## src/rtl/manchester_pkg.sv

```systemverilog
// Shared definitions for the Manchester line encoder/decoder pair:
// FSM state encodings, oversampling legality helpers and the idle line level.
package manchester_pkg;

    // Decoder FSM state encoding (kept as plain constants for legacy tools)
    typedef logic [2:0] state_t;
    localparam state_t ST_GAP      = 3'd0;
    localparam state_t ST_IDLE     = 3'd1;
    localparam state_t ST_WAIT_A   = 3'd2;
    localparam state_t ST_WAIT_MID = 3'd3;
    localparam state_t ST_WAIT_B   = 3'd4;

    // Oversampling must be even so OVS/2 lands exactly mid-half-bit
    localparam int OVS_MIN = 4;

    // Level the line rests at between frames (encoder drives this too)
    localparam logic IDLE_LEVEL = 1'b0;

    // Counter must reach 2*OVS+2 (mid-bit timeout) without wrapping
    function automatic int cnt_width(input int ovs);
        return $clog2(2 * ovs + 3);
    endfunction

    function automatic bit ovs_legal(input int ovs);
        return (ovs >= OVS_MIN) && ((ovs % 2) == 0);
    endfunction

endpackage

```

## src/rtl/manchester_rx_decoder_line_sync.sv

```systemverilog
// Two-flop synchronizer for the asynchronous Manchester line, plus a one-cycle
// delayed copy used to detect any edge and rising edges on the synchronized line.
module manchester_line_sync (
    input  logic clk,
    input  logic rst,
    input  logic line_in,
    output logic line_s,
    output logic line_edge,
    output logic line_rise
);

    logic meta_q, meta_d;
    logic sync_q, sync_d;
    logic dly_q,  dly_d;

    // Next-state of the synchronizer chain and the delay stage
    always_comb begin
        meta_d = line_in;
        sync_d = meta_q;
        dly_d  = sync_q;
    end

    // Synchronizer and delay flops, cleared to the reset level
    always_ff @(posedge clk or posedge rst) begin
        if (rst) begin
            meta_q <= 1'b0;
            sync_q <= 1'b0;
            dly_q  <= 1'b0;
        end else begin
            meta_q <= meta_d;
            sync_q <= sync_d;
            dly_q  <= dly_d;
        end
    end

    assign line_s    = sync_q;
    assign line_edge = sync_q ^ dly_q;
    assign line_rise = sync_q & ~dly_q;

endmodule

```

## src/rtl/manchester_rx_decoder.sv

```systemverilog
// Oversampling Manchester receiver: locks onto each mid-bit transition,
// rebuilds LSB-first words and presents them through a 1-entry valid/ready
// output register with overrun and code-violation pulses.
module manchester_rx_decoder
    import manchester_pkg::*;
#(
    parameter int OVS       = 4,
    parameter int DATA_BITS = 8
) (
    input  logic                 clk,
    input  logic                 rst,
    input  logic                 en,
    input  logic                 line_in,
    output logic [DATA_BITS-1:0] out_data,
    output logic                 out_valid,
    input  logic                 out_ready,
    output logic                 err,
    output logic                 overrun,
    output logic                 busy
);

    localparam int CW = cnt_width(OVS);
    localparam int IW = (DATA_BITS > 1) ? $clog2(DATA_BITS) : 1;

    localparam logic [CW-1:0] CNT_MAX  = CW'(2 * OVS + 2);
    localparam logic [CW-1:0] B_AT     = CW'(OVS / 2);
    localparam logic [CW-1:0] A_AT     = CW'(OVS + OVS / 2);
    localparam logic [CW-1:0] WIN_LO   = CW'(2 * OVS - 1);
    localparam logic [CW-1:0] WIN_HI   = CW'(2 * OVS + 1);
    localparam logic [CW-1:0] GAP_LAST = CW'(2 * OVS - 1);
    localparam logic [IW-1:0] BIT_LAST = IW'(DATA_BITS - 1);

    generate
        if (!ovs_legal(OVS)) begin : g_ovs_illegal
            $error("manchester_rx_decoder: OVS must be even and >= 4");
        end
    endgenerate

    logic line_s, line_edge, line_rise;

    manchester_line_sync u_line_sync (
        .clk       (clk),
        .rst       (rst),
        .line_in   (line_in),
        .line_s    (line_s),
        .line_edge (line_edge),
        .line_rise (line_rise)
    );

    state_t                 state_q,    state_d;
    logic [CW-1:0]          cnt_q,      cnt_d;
    logic                   start_q,    start_d;
    logic [IW-1:0]          bit_idx_q,  bit_idx_d;
    logic                   a_q,        a_d;
    logic [DATA_BITS-1:0]   shift_q,    shift_d;
    logic                   done_q,     done_d;
    logic                   err_q,      err_d;
    logic [DATA_BITS-1:0]   out_data_q, out_data_d;
    logic                   out_valid_q, out_valid_d;
    logic                   overrun_q,  overrun_d;
    logic [CW-1:0]          cnt_inc;

    // Bit-recovery FSM. cnt_q holds the cycles elapsed since the reference
    // edge: the reference cycle is count 0, so the following cycle reads 1.
    // This keeps the resync window symmetric (+/-1 cycle) around 2*OVS.
    always_comb begin
        state_d   = state_q;
        cnt_d     = cnt_q;
        start_d   = start_q;
        bit_idx_d = bit_idx_q;
        a_d       = a_q;
        shift_d   = shift_q;
        done_d    = 1'b0;
        err_d     = 1'b0;
        cnt_inc   = (cnt_q == CNT_MAX) ? cnt_q : cnt_q + CW'(1);

        if (!en) begin
            state_d = ST_GAP;
            cnt_d   = '0;
        end else begin
            case (state_q)
                ST_GAP: begin
                    // cnt_q counts consecutive idle-level samples here
                    if (line_s != IDLE_LEVEL) begin
                        cnt_d = '0;
                    end else if (cnt_q >= GAP_LAST) begin
                        cnt_d   = '0;
                        state_d = ST_IDLE;
                    end else begin
                        cnt_d = cnt_inc;
                    end
                end
                ST_IDLE: begin
                    if (line_rise) begin
                        cnt_d   = CW'(1);
                        start_d = 1'b1;
                        state_d = ST_WAIT_B;
                    end
                end
                ST_WAIT_B: begin
                    cnt_d = cnt_inc;
                    if (cnt_q == B_AT) begin
                        if (start_q) begin
                            if (line_s) begin
                                start_d   = 1'b0;
                                bit_idx_d = '0;
                                state_d   = ST_WAIT_A;
                            end else begin
                                // false start: quietly rearm
                                cnt_d   = '0;
                                state_d = ST_GAP;
                            end
                        end else if (line_s == a_q) begin
                            err_d   = 1'b1;
                            cnt_d   = '0;
                            state_d = ST_GAP;
                        end else begin
                            shift_d[bit_idx_q] = line_s;
                            if (bit_idx_q == BIT_LAST) begin
                                done_d  = 1'b1;
                                cnt_d   = '0;
                                state_d = ST_GAP;
                            end else begin
                                bit_idx_d = bit_idx_q + IW'(1);
                                state_d   = ST_WAIT_A;
                            end
                        end
                    end
                end
                ST_WAIT_A: begin
                    // bit-boundary edges land here and are ignored
                    cnt_d = cnt_inc;
                    if (cnt_q == A_AT) begin
                        a_d     = line_s;
                        state_d = ST_WAIT_MID;
                    end
                end
                ST_WAIT_MID: begin
                    if (line_edge && (cnt_q >= WIN_LO) && (cnt_q <= WIN_HI)) begin
                        cnt_d   = CW'(1);
                        state_d = ST_WAIT_B;
                    end else if (line_edge || (cnt_q == CNT_MAX)) begin
                        err_d   = 1'b1;
                        cnt_d   = '0;
                        state_d = ST_GAP;
                    end else begin
                        cnt_d = cnt_inc;
                    end
                end
                default: begin
                    cnt_d   = '0;
                    state_d = ST_GAP;
                end
            endcase
        end
    end

    // Output register: load a completed word if the slot is free or being
    // drained this cycle, otherwise keep the old word and flag the drop.
    always_comb begin
        out_data_d  = out_data_q;
        out_valid_d = out_valid_q;
        overrun_d   = 1'b0;
        if (out_valid_q && out_ready) begin
            out_valid_d = 1'b0;
        end
        if (done_q) begin
            if (!out_valid_q || out_ready) begin
                out_data_d  = shift_q;
                out_valid_d = 1'b1;
            end else begin
                overrun_d = 1'b1;
            end
        end
    end

    // State and output flops
    always_ff @(posedge clk or posedge rst) begin
        if (rst) begin
            state_q     <= ST_GAP;
            cnt_q       <= '0;
            start_q     <= 1'b0;
            bit_idx_q   <= '0;
            a_q         <= 1'b0;
            shift_q     <= '0;
            done_q      <= 1'b0;
            err_q       <= 1'b0;
            out_data_q  <= '0;
            out_valid_q <= 1'b0;
            overrun_q   <= 1'b0;
        end else begin
            state_q     <= state_d;
            cnt_q       <= cnt_d;
            start_q     <= start_d;
            bit_idx_q   <= bit_idx_d;
            a_q         <= a_d;
            shift_q     <= shift_d;
            done_q      <= done_d;
            err_q       <= err_d;
            out_data_q  <= out_data_d;
            out_valid_q <= out_valid_d;
            overrun_q   <= overrun_d;
        end
    end

    assign out_data  = out_data_q;
    assign out_valid = out_valid_q;
    assign err       = err_q;
    assign overrun   = overrun_q;
    assign busy      = (state_q != ST_GAP) && (state_q != ST_IDLE);

endmodule

```

## config.mk

```make
export PLATFORM = ihp-sg13g2
export DESIGN_NAME = manchester_rx_decoder
export DESIGN_NICKNAME = d
export VERILOG_FILES = /design/src/rtl/manchester_pkg.sv /design/src/rtl/manchester_rx_decoder_line_sync.sv /design/src/rtl/manchester_rx_decoder.sv
export SDC_FILE = /design/constraint.sdc
export NUM_CORES = 1
export LEC_CHECK = 0
export BUFFER_PORTS_ARGS = -buffer_cell sg13g2_buf_4
export CELL_PAD_IN_SITES_DETAIL_PLACEMENT = 0
export CELL_PAD_IN_SITES_GLOBAL_PLACEMENT = 1
export CORE_ASPECT_RATIO = 1.25
export CORE_MARGIN = 20
export CORE_UTILIZATION = 40
export CTS_CLUSTER_DIAMETER = 50
export DETAILED_ROUTE_END_ITERATION = 16
export PLACE_DENSITY_LB_ADDON = 0.1
export SYNTH_ARGS = -nofsm -noshare
export SYNTH_HDL_FRONTEND = slang
export SYNTH_SLANG_ARGS = --single-unit
export TNS_END_PERCENT = 5
```

## constraint.sdc

```tcl
create_clock -name clk -period 1.8 [get_ports clk]
set_input_delay 0.09 -clock clk [delete_from_list [all_inputs] [get_ports clk]]
set_output_delay 0.09 -clock clk [all_outputs]
set_load 0.05 [all_outputs]
```

# [Word level (Yosys, flattened, before mapping)]
# Index checks and enable logic that the tools add are counted.
[classes] magnitude_cmp=4 reduce_logical=17 eq_ne=21 n_addsub=2 mux=56 bitwise=5
[ops] cell="4-bit 2-to-1 mux" n=12
[ops] cell="3-bit 2-to-1 mux" n=13
[ops] cell="1-bit 2-to-1 mux" n=22
[ops] cell="4-bit one-hot mux with 5 select lines" n=1
[ops] cell="3-bit != test, second input constant" n=5
[ops] cell="3-bit one-hot mux with 5 select lines" n=1
[ops] cell="6-bit AND reduction" n=2
[ops] cell="8-bit bitwise mux" n=1
[ops] cell="2-bit != test, second input constant" n=4
[ops] cell="3-bit by 2-bit equality test with 1-bit output, second input constant" n=2
[ops] cell="3-bit equality test, second input constant" n=2
[ops] cell="2-bit 2-to-1 mux" n=3
[ops] cell="1-bit logical AND" n=5
[ops] cell="5-bit AND reduction" n=1
[ops] cell="4-bit by 1-bit adder with 4-bit output, second input constant" n=1
[ops] cell="4-bit by 2-bit equality test with 1-bit output, second input constant" n=1
[ops] cell="4-bit by 3-bit equality test with 1-bit output, second input constant" n=1
[ops] cell="4-bit equality test, second input constant" n=1
[ops] cell="4-bit by 3-bit greater-or-equal comparator with 1-bit output, second input constant" n=1
[ops] cell="4-bit less-or-equal comparator, second input constant" n=1
[ops] cell="3-bit by 4-bit < comparator with 1-bit output, second input constant" n=1
[ops] cell="4-bit != test, second input constant" n=1
[ops] cell="1-bit one-hot mux with 2 select lines" n=2
[ops] cell="4-bit AND reduction" n=1
[ops] cell="other kinds (17)" n=20
[totals] inputBits=5 out_inout_bits=12 word_cells=119 register_bits=35

# [Logic depth before layout (Yosys ltp)]
# Gate-level depths: netlist (run 1).
[logic_depth] ltp_word=8 depth_mapped=6 ltp_nobuf=5

# [By module]
# Synthesis (run 1) repeated with hierarchy kept, for this count alone.
[hier_totals] hier_cells=193 hier_area_um2=3367.4
[modules_own_cells] mod="manchester_rx_decoder" area_per_inst_um2=3191.4 seq_area_each_um2=1567.6 n_inst=1 cells_each=187
[modules_own_cells] mod="manchester_line_sync" area_per_inst_um2=176.0 seq_area_each_um2=147.0 n_inst=1 cells_each=6

# [Worst setup path after synthesis (run 1)]
# Ideal clock, no wire load.
[synth_timing] path_kind="register to register" startpoint="register state_q[2]" endpoint="register shift_q[7]" path_stages_with_launch=6 t_required_ps=1678 t_arrival_ps=1160 setup_ps=122 path_slack_ps=518 period_less_slack_ps=1282 n_path_buf=0 path_cell_list="dfrbpq_1 nor2b_2 nand4_1 nor2_2 and4_1 mux2_1"
[synth_between] elab_chain_cells=2
[synth_lines] item="start: declaration" line_no="manchester_rx_decoder.sv:50" rtl="state_t state_q, state_d;"
[synth_lines] item="start signal: assignment" line_no="manchester_rx_decoder.sv:192" rtl="state_q <= state_d;"
[synth_lines] item="3-bit equality test" line_no="manchester_rx_decoder.sv:81" rtl="case (state_q)"
[synth_lines] item="5-bit AND reduction (no source line)"
[synth_lines] item="end signal: assignment" line_no="manchester_rx_decoder.sv:197" rtl="shift_q <= shift_d;"
[synth_lines] item="end: declaration" line_no="manchester_rx_decoder.sv:55" rtl="logic [DATA_BITS-1:0] shift_q, shift_d;"
# Every way passes these cells.
# A chain may end at the register's enable or synchronous reset.

# [Final worst setup path (run 1)]
[layout_timing] startpoint="register cnt_q[1]" endpoint="register shift_q[7]"
[layout_between] elab_chain_cells=2
[layout_lines] item="start: declaration" line_no="manchester_rx_decoder.sv:51" rtl="logic [CW-1:0] cnt_q, cnt_d;"
[layout_lines] item="start signal: assignment" line_no="manchester_rx_decoder.sv:193" rtl="cnt_q <= cnt_d;"
[layout_lines] item="4-bit by 2-bit equality test with 1-bit output" line_no="manchester_rx_decoder.sv:102" rtl="if (cnt_q == B_AT) begin"
[layout_lines] item="5-bit AND reduction (no source line)"
# Every way passes these cells.

==> out/qor.txt, run 1 <==
top cell type's share of synthesized area: 52.1%
Relative slew margins: 85.1%
pre-CTS setup slack: 0.346 ns
Final period util: 81.9%
core area: 7930 sq um
Die X: 121 microns
Final Critical Period: 1.47 ns
Max Clock Skew: 0.00341 ns
Num CTS Buffers: 9
CTS Root Cell: buf_4
Via density: 6.35
register area share after synthesis: 52.1%
ranking of synthesized cells by area: dfrbpq_1 (52%), mux2_1 (10%), a21oi_1 (3.3%)
initial antenna violation count: 0
first-pass GRT wire length: 8620 microns
Worst Path Required: 1.90 ns
Slew @ Worst Pin: 0.373 ns
initial core utilization: 41.5%
Tot Pwr: 0.00165 W
FF+latch count, synth: 35
Power Density: 442 nW/um^2
synthesized area per cell: 18.6 sq um
CP endpoint kind: register
layout cell share with drive strength beyond 1: 15.6%
Max VDD drop: 2.42 mV
I/O pin cnt: 17
DR WL Metal4: 218 microns
Metal2 WL: 3160 microns
RSZ-0062 raised after global routing: no
cell leakage power: 277 nW
Rows: 26
highest clock rate: 678 MHz
# Max-Cap Violations: 0
post-layout util: 47.0%
DR iter-0 viols: 87
synth warn: 1
total global routing overflow: 0
Sink Count: 35
DR WL/cell: 24.7 microns
first drt pass iteration count: 4
Critical Path AT: 1.58 ns
DR vias: 1385
Max clock buf depth: 2
total global-route track usage: 4.71%
die area: 17100 sq um
status: finished clean
Routed WL: 5390 microns
Cell Area, Synth: 3290 sq um
setup TNS: 0 ns
RD Place Congestion: 0.467
CTS tree: built
Area Growth Syn to Fin: 13.3%
Reg2Reg Setup Slack: 0.33 ns
number of buffers inserted by port buffering: 16
Reg clk slew, reported paths: 0.04 ns
prevailing post-synth register cell: dfrbpq_1
largest net degree at the start of global routing: 9
post-synthesis cell type count: 33
Worst Setup Start Kind: register
antenna diode count: 0
max-fanout violation count: 0
Layout Cells excl Fill: 218
area leader, netlist: dfrbpq_1
Post-Syn Instances: 177
vias in the first global route: 1379
Post-DRT Antenna Nets: 0
wire length on Metal3: 1980 microns
H-Tree Depth: 3
CP max FO: 8
final hold viol count: 0
Setup-failing EPs final: 0
final net count: 220
Placed Cells: 203
Slew Viols, Final: 0
TAP cells: 0
Clk Latency, worst-skew pair: 0.22 ns
Hold Crit Class: input port to register
Post-route DRC: 0
Worst Slack Setup Final: 0.325 ns
kind of critical path: register to register
Detail Placement HPWL: 4260 microns
Syn Nets: 182
Die Height: 141 microns
critical path: stages (launching register included):
cell	delay, ns
dfrbpq_1	0.26
nor2b_2	0.16
nand4_1	0.33
nor2_2	0.23
and4_1	0.21
mux2_1	0.16
repair_timing:
item / CTS / global route
hold endpoints to repair: 1 / 0
resized for setup: 0 / 0
hold buffers: 1 / 0
setup buffers: 0 / 0
power breakdown:
part | total [W] | internal [W] | switching [W]
sequential | 0.00111 | 0.00108 | 0.0000249
combinational | 0.000166 | 0.0000679 | 0.0000977
clock | 0.000373 | 0.000191 | 0.000181
total | 0.00165 | 0.00134 | 0.000304
cell usage after synthesis (4+ instances only):
cell type and count:
and2_1 4, nor2_1 12, nand3_1 4, nand2b_1 6, dfrbpq_1 35, inv_1 9, a21o_1 4, a21oi_1 12
nand4_1 7, mux2_1 19, a221oi_1 4, nor2b_1 8, nand2_1 12, o21ai_1 7
state kept, by name, summed over array words and instances (netlist names), 3 cells and up:
signal and flops:
out_data 8, state_q 3, bit_idx_q 3, cnt_q 4
shift_q 8
area by class of cell:
| cell class | count | area (sq um) |
|---|---|---|
| fill | 482 | 4200 |
| timing repair buffer | 32 | 357 |
| inverter | 10 | 67.1 |
| clock buffer | 9 | 131 |
| clock inverter | 5 | 27.2 |
| multi-input combinational | 127 | 1430 |
| sequential | 35 | 1710 |
kinds of logic after synthesis:
| kind of cell | count (synthesis) | synth area share [%] |
|---|---|---|
| flip-flops | 35 | 52.1 |
| XOR/XNOR | 2 | 0.883 |
| AO/OA/AOI/OAI | 30 | 9.54 |
| AND/OR/NAND/NOR | 76 | 22.6 |
| multiplexers | 19 | 10.5 |
| buffers and inverters | 15 | 4.36 |
layer usage:
metal	share of wire (%)	track usage, %	vias to the layer above
Metal5	0.39	0	-
Metal4	4.0	0	2
Metal3	37	6.04	37
Metal2	59	13.7	607
Metal1	-	-	739
stage by stage:
stage / cell area (sq um) / hold WS, ns
2_1_floorplan: 3290 / 0.122
3_3_place_gp: 3550 / 0.182
3_5_place_dp: 3550 / 0.183
4_1_cts: 3730 / 0.0538
5_1_grt: 3730 / 0.0546
6_report: 3730 / 0.0660
final timing paths:
path | from | to | depth (start not counted)
hold / removal | en | cnt_q[1] | 3
hold reg to reg | u_line_sync.meta_q | u_line_sync.line_s | 0
setup reg to reg | cnt_q[1] | shift_q[7] | 5
setup / recovery | cnt_q[1] | shift_q[7] | 5
max in group asynchronous | rst | err | 4
min in group asynchronous | rst | out_valid | 2
layout by cell type, fill, tap and decap left out, types with 2 or more instances in the layout:
master    Yosys  layout
a21o_1        4       4
a21oi_1      12      12
a221oi_1      4       4
a22oi_1       3       3
and2_1        4       4
and4_1        2       2
buf_1         2      15
buf_4         1      25
dfrbpq_1     35      35
inv_1         9      14
mux2_1       19      19
nand2_1      12      12
nand2b_1      6       6
nand3_1       4       4
nand3b_1      3       3
nand4_1       7       7
nor2_1       12      12
nor2_2        2       2
nor2b_1       8       8
nor2b_2       2       2
nor3_1        3       3
nor4_2        2       2
o21ai_1       7       7
or2_1         3       3
xor2_1        2       2
Power figures use the tool's default switching activity.
==> run 2: changes to the inputs <==
==> constraint.sdc (replaced) <==
create_clock -name clk -period 1.4 [get_ports clk]
set_input_delay 0.07 -clock clk [delete_from_list [all_inputs] [get_ports clk]]
set_output_delay 0.07 -clock clk [all_outputs]
set_load 0.05 [all_outputs]
==> out/qor.txt, run 2 (synthesized netlist as in run 1, its figures left out) <==
first-pass GRT wire length: 8580 microns (-0.50%)
Final Critical Period: 1.26 ns (-0.212 ns)
Num CTS Buffers: 9 (unchanged)
FF/Latch Area: 1710 sq um (unchanged)
Max Clock Skew: 0.00577 ns (+0.00236 ns)
Worst Path Required: 1.51 ns (-0.39 ns)
slowest stage delay, CP: 0.25 ns (-0.08 ns)
CP max FO: 8 (unchanged)
Placed Cells: 209 (+3.0%)
CTS tree: built
Die X: 121 microns (unchanged)
Routed WL: 5530 microns (+2.7%)
total global-route track usage: 4.70% (-0.0061 points)
Hold Crit Class: input port to register
CTS Root Cell: buf_4
Most Frequent Cell on Critical Path: nand4_1
RSZ-0062 raised after global routing: no
Die Height: 141 microns (unchanged)
Clk Latency, worst-skew pair: 0.23 ns (about the same)
final net count: 226 (+2.7%)
Slew @ Worst Pin: 0.359 ns (-0.0136 ns)
Area Growth Syn to Fin: 14.7%
most common cell after layout, fill and taps aside: dfrbpq_1
Hold Slack: 0.0592 ns (-0.00686 ns)
initial core utilization: 41.5% (unchanged)
total global routing overflow: 0 (unchanged)
post-layout util: 47.6% (+0.57 points)
highest clock rate: 792 MHz (+17%)
Max VDD drop: 6.34 mV (+160%)
Post-DRT Antenna Nets: 0 (unchanged)
DR WL/cell: 24.7 microns (about the same)
Detail Placement HPWL: 4340 microns (+1.8%)
max-fanout violation count: 0 (unchanged)
Worst Setup Start Kind: register
vias in the first global route: 1353 (-1.9%)
most frequent cells in the layout: dfrbpq_1 (35), buf_4 (25), buf_1 (20), mux2_1 (19), inv_1 (14)
first drt pass iteration count: 4 (unchanged)
Sink Count: 35 (unchanged)
Rows: 26 (unchanged)
status: finished clean
Max clock buf depth: 2 (unchanged)
number of buffers inserted by port buffering: 16 (unchanged)
TAP cells: 0 (unchanged)
Via density: 6.46 (+1.7%)
CP endpoint kind: register
largest net degree at the start of global routing: 9 (unchanged)
layout cell share with drive strength beyond 1: 15.6% (+0.029 points)
DR vias: 1447 (+4.5%)
setup TNS: 0 ns (unchanged)
die area: 17100 sq um (unchanged)
kind of critical path: register to register
RD Place Congestion: 0.461 (-1.3%)
Layout Cells excl Fill: 224 (+2.8%)
CP cell instances: nor2b_2 > nand4_1 > nor2_2 > nand4_1 > mux2_1
wire length on Metal3: 2020 microns (+1.7%)
Setup-failing EPs final: 0 (unchanged)
Relative slew margins: 85.7% (+0.54 points)
DR iter-0 viols: 88 (+1.1%)
Critical Path AT: 1.37 ns (-0.21 ns)
Fill cells: 474 (-1.7%)
DR WL Metal4: 241 microns (+11%)
initial antenna violation count: 0 (unchanged)
Post-route DRC: 0 (unchanged)
core area: 7930 sq um (unchanged)
Reg clk slew, reported paths: 0.04 ns (about the same)
final hold viol count: 0 (unchanged)
cell leakage power: 277 nW (-0.16%)
Metal2 WL: 3270 microns (+3.4%)
Slew Viols, Final: 0 (unchanged)
Power Density: 567 nW/um^2 (+28%)
I/O pin cnt: 17 (unchanged)
# Max-Cap Violations: 0 (unchanged)
antenna diode count: 0 (unchanged)
H-Tree Depth: 3 (unchanged)
Final period util: 90.2% (+8.3 points)
Slowest cell on crit path: nand4_1
area of the multi-input gates: 1430 sq um (unchanged)
-- run 2: what timing repair did --
item                      in CTS  in global routing
hold endpoints to repair       1                  0
gates resized for setup        0                  0
setup buffers                  0                  0
hold buffers                   1                  0
-- run 2: area by class of cell --
class	instances	share of cell area, %
flip-flops and latches	35	45.4
multi-input cells	127	37.9
repair buffers	38	10.7
clock buffers	9	3.46
inverters	10	1.78
clock inverters	5	0.721
-- run 2: critical path: cells and delay by family, from the launching register on --
kind             cells  cell delay [ns]
multiplexers         1             0.17
AND/OR/NAND/NOR      4             0.78
flip-flops           1             0.19
-- run 2: path summary, 6_finish.rpt --
check	start	endpoint	slack [ns]	cells after the start
worst max-delay path	cnt_q[1]	shift_q[3]	0.14	5
worst min-delay path	en	cnt_q[1]	0.06	3
worst max register to register	cnt_q[1]	shift_q[3]	0.14	5
worst min register to register	u_line_sync.meta_q	u_line_sync.line_s	0.20	0
max in group asynchronous	rst	state_q[1]	0.92	3
min in group asynchronous	rst	u_line_sync.line_s	0.16	2
-- run 2: through the flow --
step / setup WS (ns) / cell area (sq um) / total power, W
after floorplan: 0.118 / 3290 / 0.00160
after global placement: 0.146 / 3600 / 0.00166
after detailed placement: 0.139 / 3600 / 0.00166
after CTS: 0.130 / 3770 / 0.00216
after global routing: 0.0353 / 3770 / 0.00223
final: 0.137 / 3770 / 0.00214
-- run 2: where the power goes --
part	total, W	internal (W)	switching (W)
Clock	0.000489	0.000246	0.000243
Combinational	0.000236	0.0000965	0.000139
Sequential	0.00142	0.00139	0.0000239
-- run 2: layer usage --
| metal | share of wire [%] | up-vias | track usage [%] |
|---|---|---|---|
| Metal3 | 36 | 44 | 6.01 |
| Metal2 | 59 | 657 | 13.7 |
| Metal5 | 0 | - | 0 |
| Metal1 | - | 746 | - |
| Metal4 | 4.4 | 0 | 0 |
==> run 3: changes to the inputs <==
--- a/config.mk
+++ b/config.mk
@@ -14,6 +14,7 @@
 export CTS_CLUSTER_DIAMETER = 50
 export DETAILED_ROUTE_END_ITERATION = 16
 export PLACE_DENSITY_LB_ADDON = 0.1
+export RECOVER_POWER = 100
 export SYNTH_ARGS = -nofsm -noshare
 export SYNTH_HDL_FRONTEND = slang
 export SYNTH_SLANG_ARGS = --single-unit
==> out/qor.txt, run 3 (synthesized netlist as in run 1, its figures left out) <==
r2r startpoint: cnt_q[1]
CTS tree: built
Metal2 WL: 3350 microns (+2.3%)
Reg power frac: 66.1% (about the same)
Rows: 26 (unchanged)
reg-to-reg critical path endpoint: cnt_q[1]
Worst Setup Start Kind: register
FF/Latch Area: 1710 sq um (unchanged)
DR WL/cell: 24.9 microns (+1.1%)
Post-DRT Antenna Nets: 0 (unchanged)
Final period util: 91.7% (+1.5 points)
area of the multi-input gates: 1430 sq um (unchanged)
final net count: 226 (unchanged)
post-layout util: 46.5% (-1.1 points)
I/O pin cnt: 17 (unchanged)
final hold viol count: 0 (unchanged)
Slew @ Worst Pin: 0.360 ns (+0.000395 ns)
DR iter-0 viols: 112 (+27%)
core area: 7930 sq um (unchanged)
Hold Slack: 0.0581 ns (-0.00108 ns)
CP top delay family: compound AO/OA/AOI/OAI gates
Via density: 6.45 (-0.21%)
CP cell instances: buf_1 > nor2b_1 > a21oi_1 > a221oi_1 > or4_2 > nand3_1
antenna diode count: 0 (unchanged)
Fill cells: 486 (+2.5%)
status: finished clean
first-pass GRT wire length: 8580 microns (unchanged)
kind of critical path: register to register
Layout Cells excl Fill: 224 (unchanged)
CTS Root Cell: buf_4
max-fanout violation count: 0 (unchanged)
Buf/Inv on CP: 1 (+1)
CP endpoint kind: register
DR vias: 1444 (-0.21%)
highest clock rate: 779 MHz (-1.7%)
total global-route track usage: 4.70% (unchanged)
post-CTS setup buffer count: 0 (unchanged)
switching pwr: 0.000408 W (+0.49%)
initial antenna violation count: 0 (unchanged)
Detail Placement HPWL: 4340 microns (unchanged)
Sink Count: 35 (unchanged)
Worst Path Required: 1.50 ns (about the same)
Slowest cell on crit path: a221oi_1
Worst setup endpoint: cnt_q[1]
Slew Viols, Final: 0 (unchanged)
Critical Path AT: 1.39 ns (+0.02 ns)
Clk Latency, worst-skew pair: 0.23 ns (about the same)
slowest stage delay, CP: 0.26 ns (about the same)
Area Growth Syn to Fin: 12.1%
Setup-failing EPs final: 0 (unchanged)
Clock power frac: 22.9% (about the same)
Tot Pwr: 0.00214 W (about the same)
vias in the first global route: 1353 (unchanged)
DR WL Metal4: 187 microns (-22%)
number of buffers inserted by port buffering: 16 (unchanged)
Hold Crit Class: input port to register
first drt pass iteration count: 4 (unchanged)
H-Tree Depth: 3 (unchanged)
cell leakage power: 278 nW (+0.44%)
max layer used: Metal4
Reg clk slew, reported paths: 0.04 ns (about the same)
total global routing overflow: 0 (unchanged)
Max Clock Skew: 0.00669 ns (+0.000919 ns)
Reg2Reg Setup Slack: 0.12 ns (-0.02 ns)
CP max FO: 7 (-1)
Worst Setup SP: cnt_q[1]
wire length on Metal3: 2050 microns (+1.8%)
layout cell share with drive strength beyond 1: 9.38% (-6.3 points)
Die Height: 141 microns (unchanged)
RSZ-0062 raised after global routing: no
Max VDD drop: 3.64 mV (-43%)
Max clock buf depth: 2 (unchanged)
most frequent cells in the layout: dfrbpq_1 (35), buf_1 (32), mux2_1 (19), inv_1 (14)
sw frac: 19.0% (+0.083 points)
# Max-Cap Violations: 0 (unchanged)
most common cell after layout, fill and taps aside: dfrbpq_1
Final Critical Period: 1.28 ns (+0.0214 ns)
Die X: 121 microns (unchanged)
Post-route DRC: 0 (unchanged)
Placed Cells: 209 (unchanged)
TAP cells: 0 (unchanged)
largest net degree at the start of global routing: 9 (unchanged)
number of cells on the critical path: 6 (+1)
die area: 17100 sq um (unchanged)
Routed WL: 5590 microns (+1.1%)
setup TNS: 0 ns (unchanged)
FF-to-FF path depth: 6 (+1)
Relative slew margins: 85.7% (about the same)
RD Place Congestion: 0.461 (unchanged)
Gate power share: 10.9% (about the same)
Pint: 0.00173 W (about the same)
Num CTS Buffers: 9 (unchanged)
initial core utilization: 41.5% (unchanged)
Power Density: 581 nW/um^2 (+2.4%)
## run 3: changes by cell type in the layout (fill, tap and decap cells not counted), sizes merged
cell         before  now
buf              46   44
dlygate4sd2       0    2
## run 3: what timing repair did
action | in CTS | in global routing
hold buffers | 1 | 0
gates resized for setup | 0 | 0
hold endpoints to repair | 1 | 0
## run 3: power by group through the flow
stage          clock network, W  registers, W  logic (W)
2_1_floorplan                 0       0.00143   0.000167
3_3_place_gp                  0       0.00143   0.000230
3_5_place_dp                  0       0.00143   0.000231
4_1_cts                0.000510       0.00141   0.000234
5_1_grt                0.000557       0.00142   0.000253
6_report               0.000491       0.00142   0.000234
## run 3: worst reg2reg max path, stage delays in order, from the launching register on
cell,delay (ns)
dfrbpq_1,0.19
buf_1,0.13
nor2b_1,0.18
a21oi_1,0.17
a221oi_1,0.26
or4_2,0.15
nand3_1,0.08
## run 3: worst min path at each step
stage	start	to	slack (ns)	depth (start not counted)
2_1_floorplan	line_in	u_line_sync.meta_q	0.10	0
3_3_place_gp	line_in	u_line_sync.meta_q	0.16	1
3_5_place_dp	line_in	u_line_sync.meta_q	0.16	1
4_1_cts	en	cnt_q[1]	0.05	3
5_1_grt	en	cnt_q[1]	0.05	3
6_report	en	cnt_q[1]	0.06	3
## run 3: cell type report
class	instances	share of cell area, %
Clock buffer	9	3.54
Clock inverter	5	0.738
Multi-Input combinational cell	127	38.8
Inverter	10	1.82
Timing Repair Buffer	38	8.56
Sequential cell	35	46.5
## run 3: layer usage
metal	up-vias	global-route usage, %
Metal5	-	0
Metal3	33	6.01
Metal2	665	13.7
Metal4	0	0
Metal1	746	-
## run 3: per-stage QoR
step                      cell area [sq um]  setup slack [ns]
after global placement                 3600             0.146
after detailed placement               3600             0.139
final                                  3690             0.116
after global routing                   3690            0.0353
after CTS                              3770             0.130
after floorplan                        3290             0.118
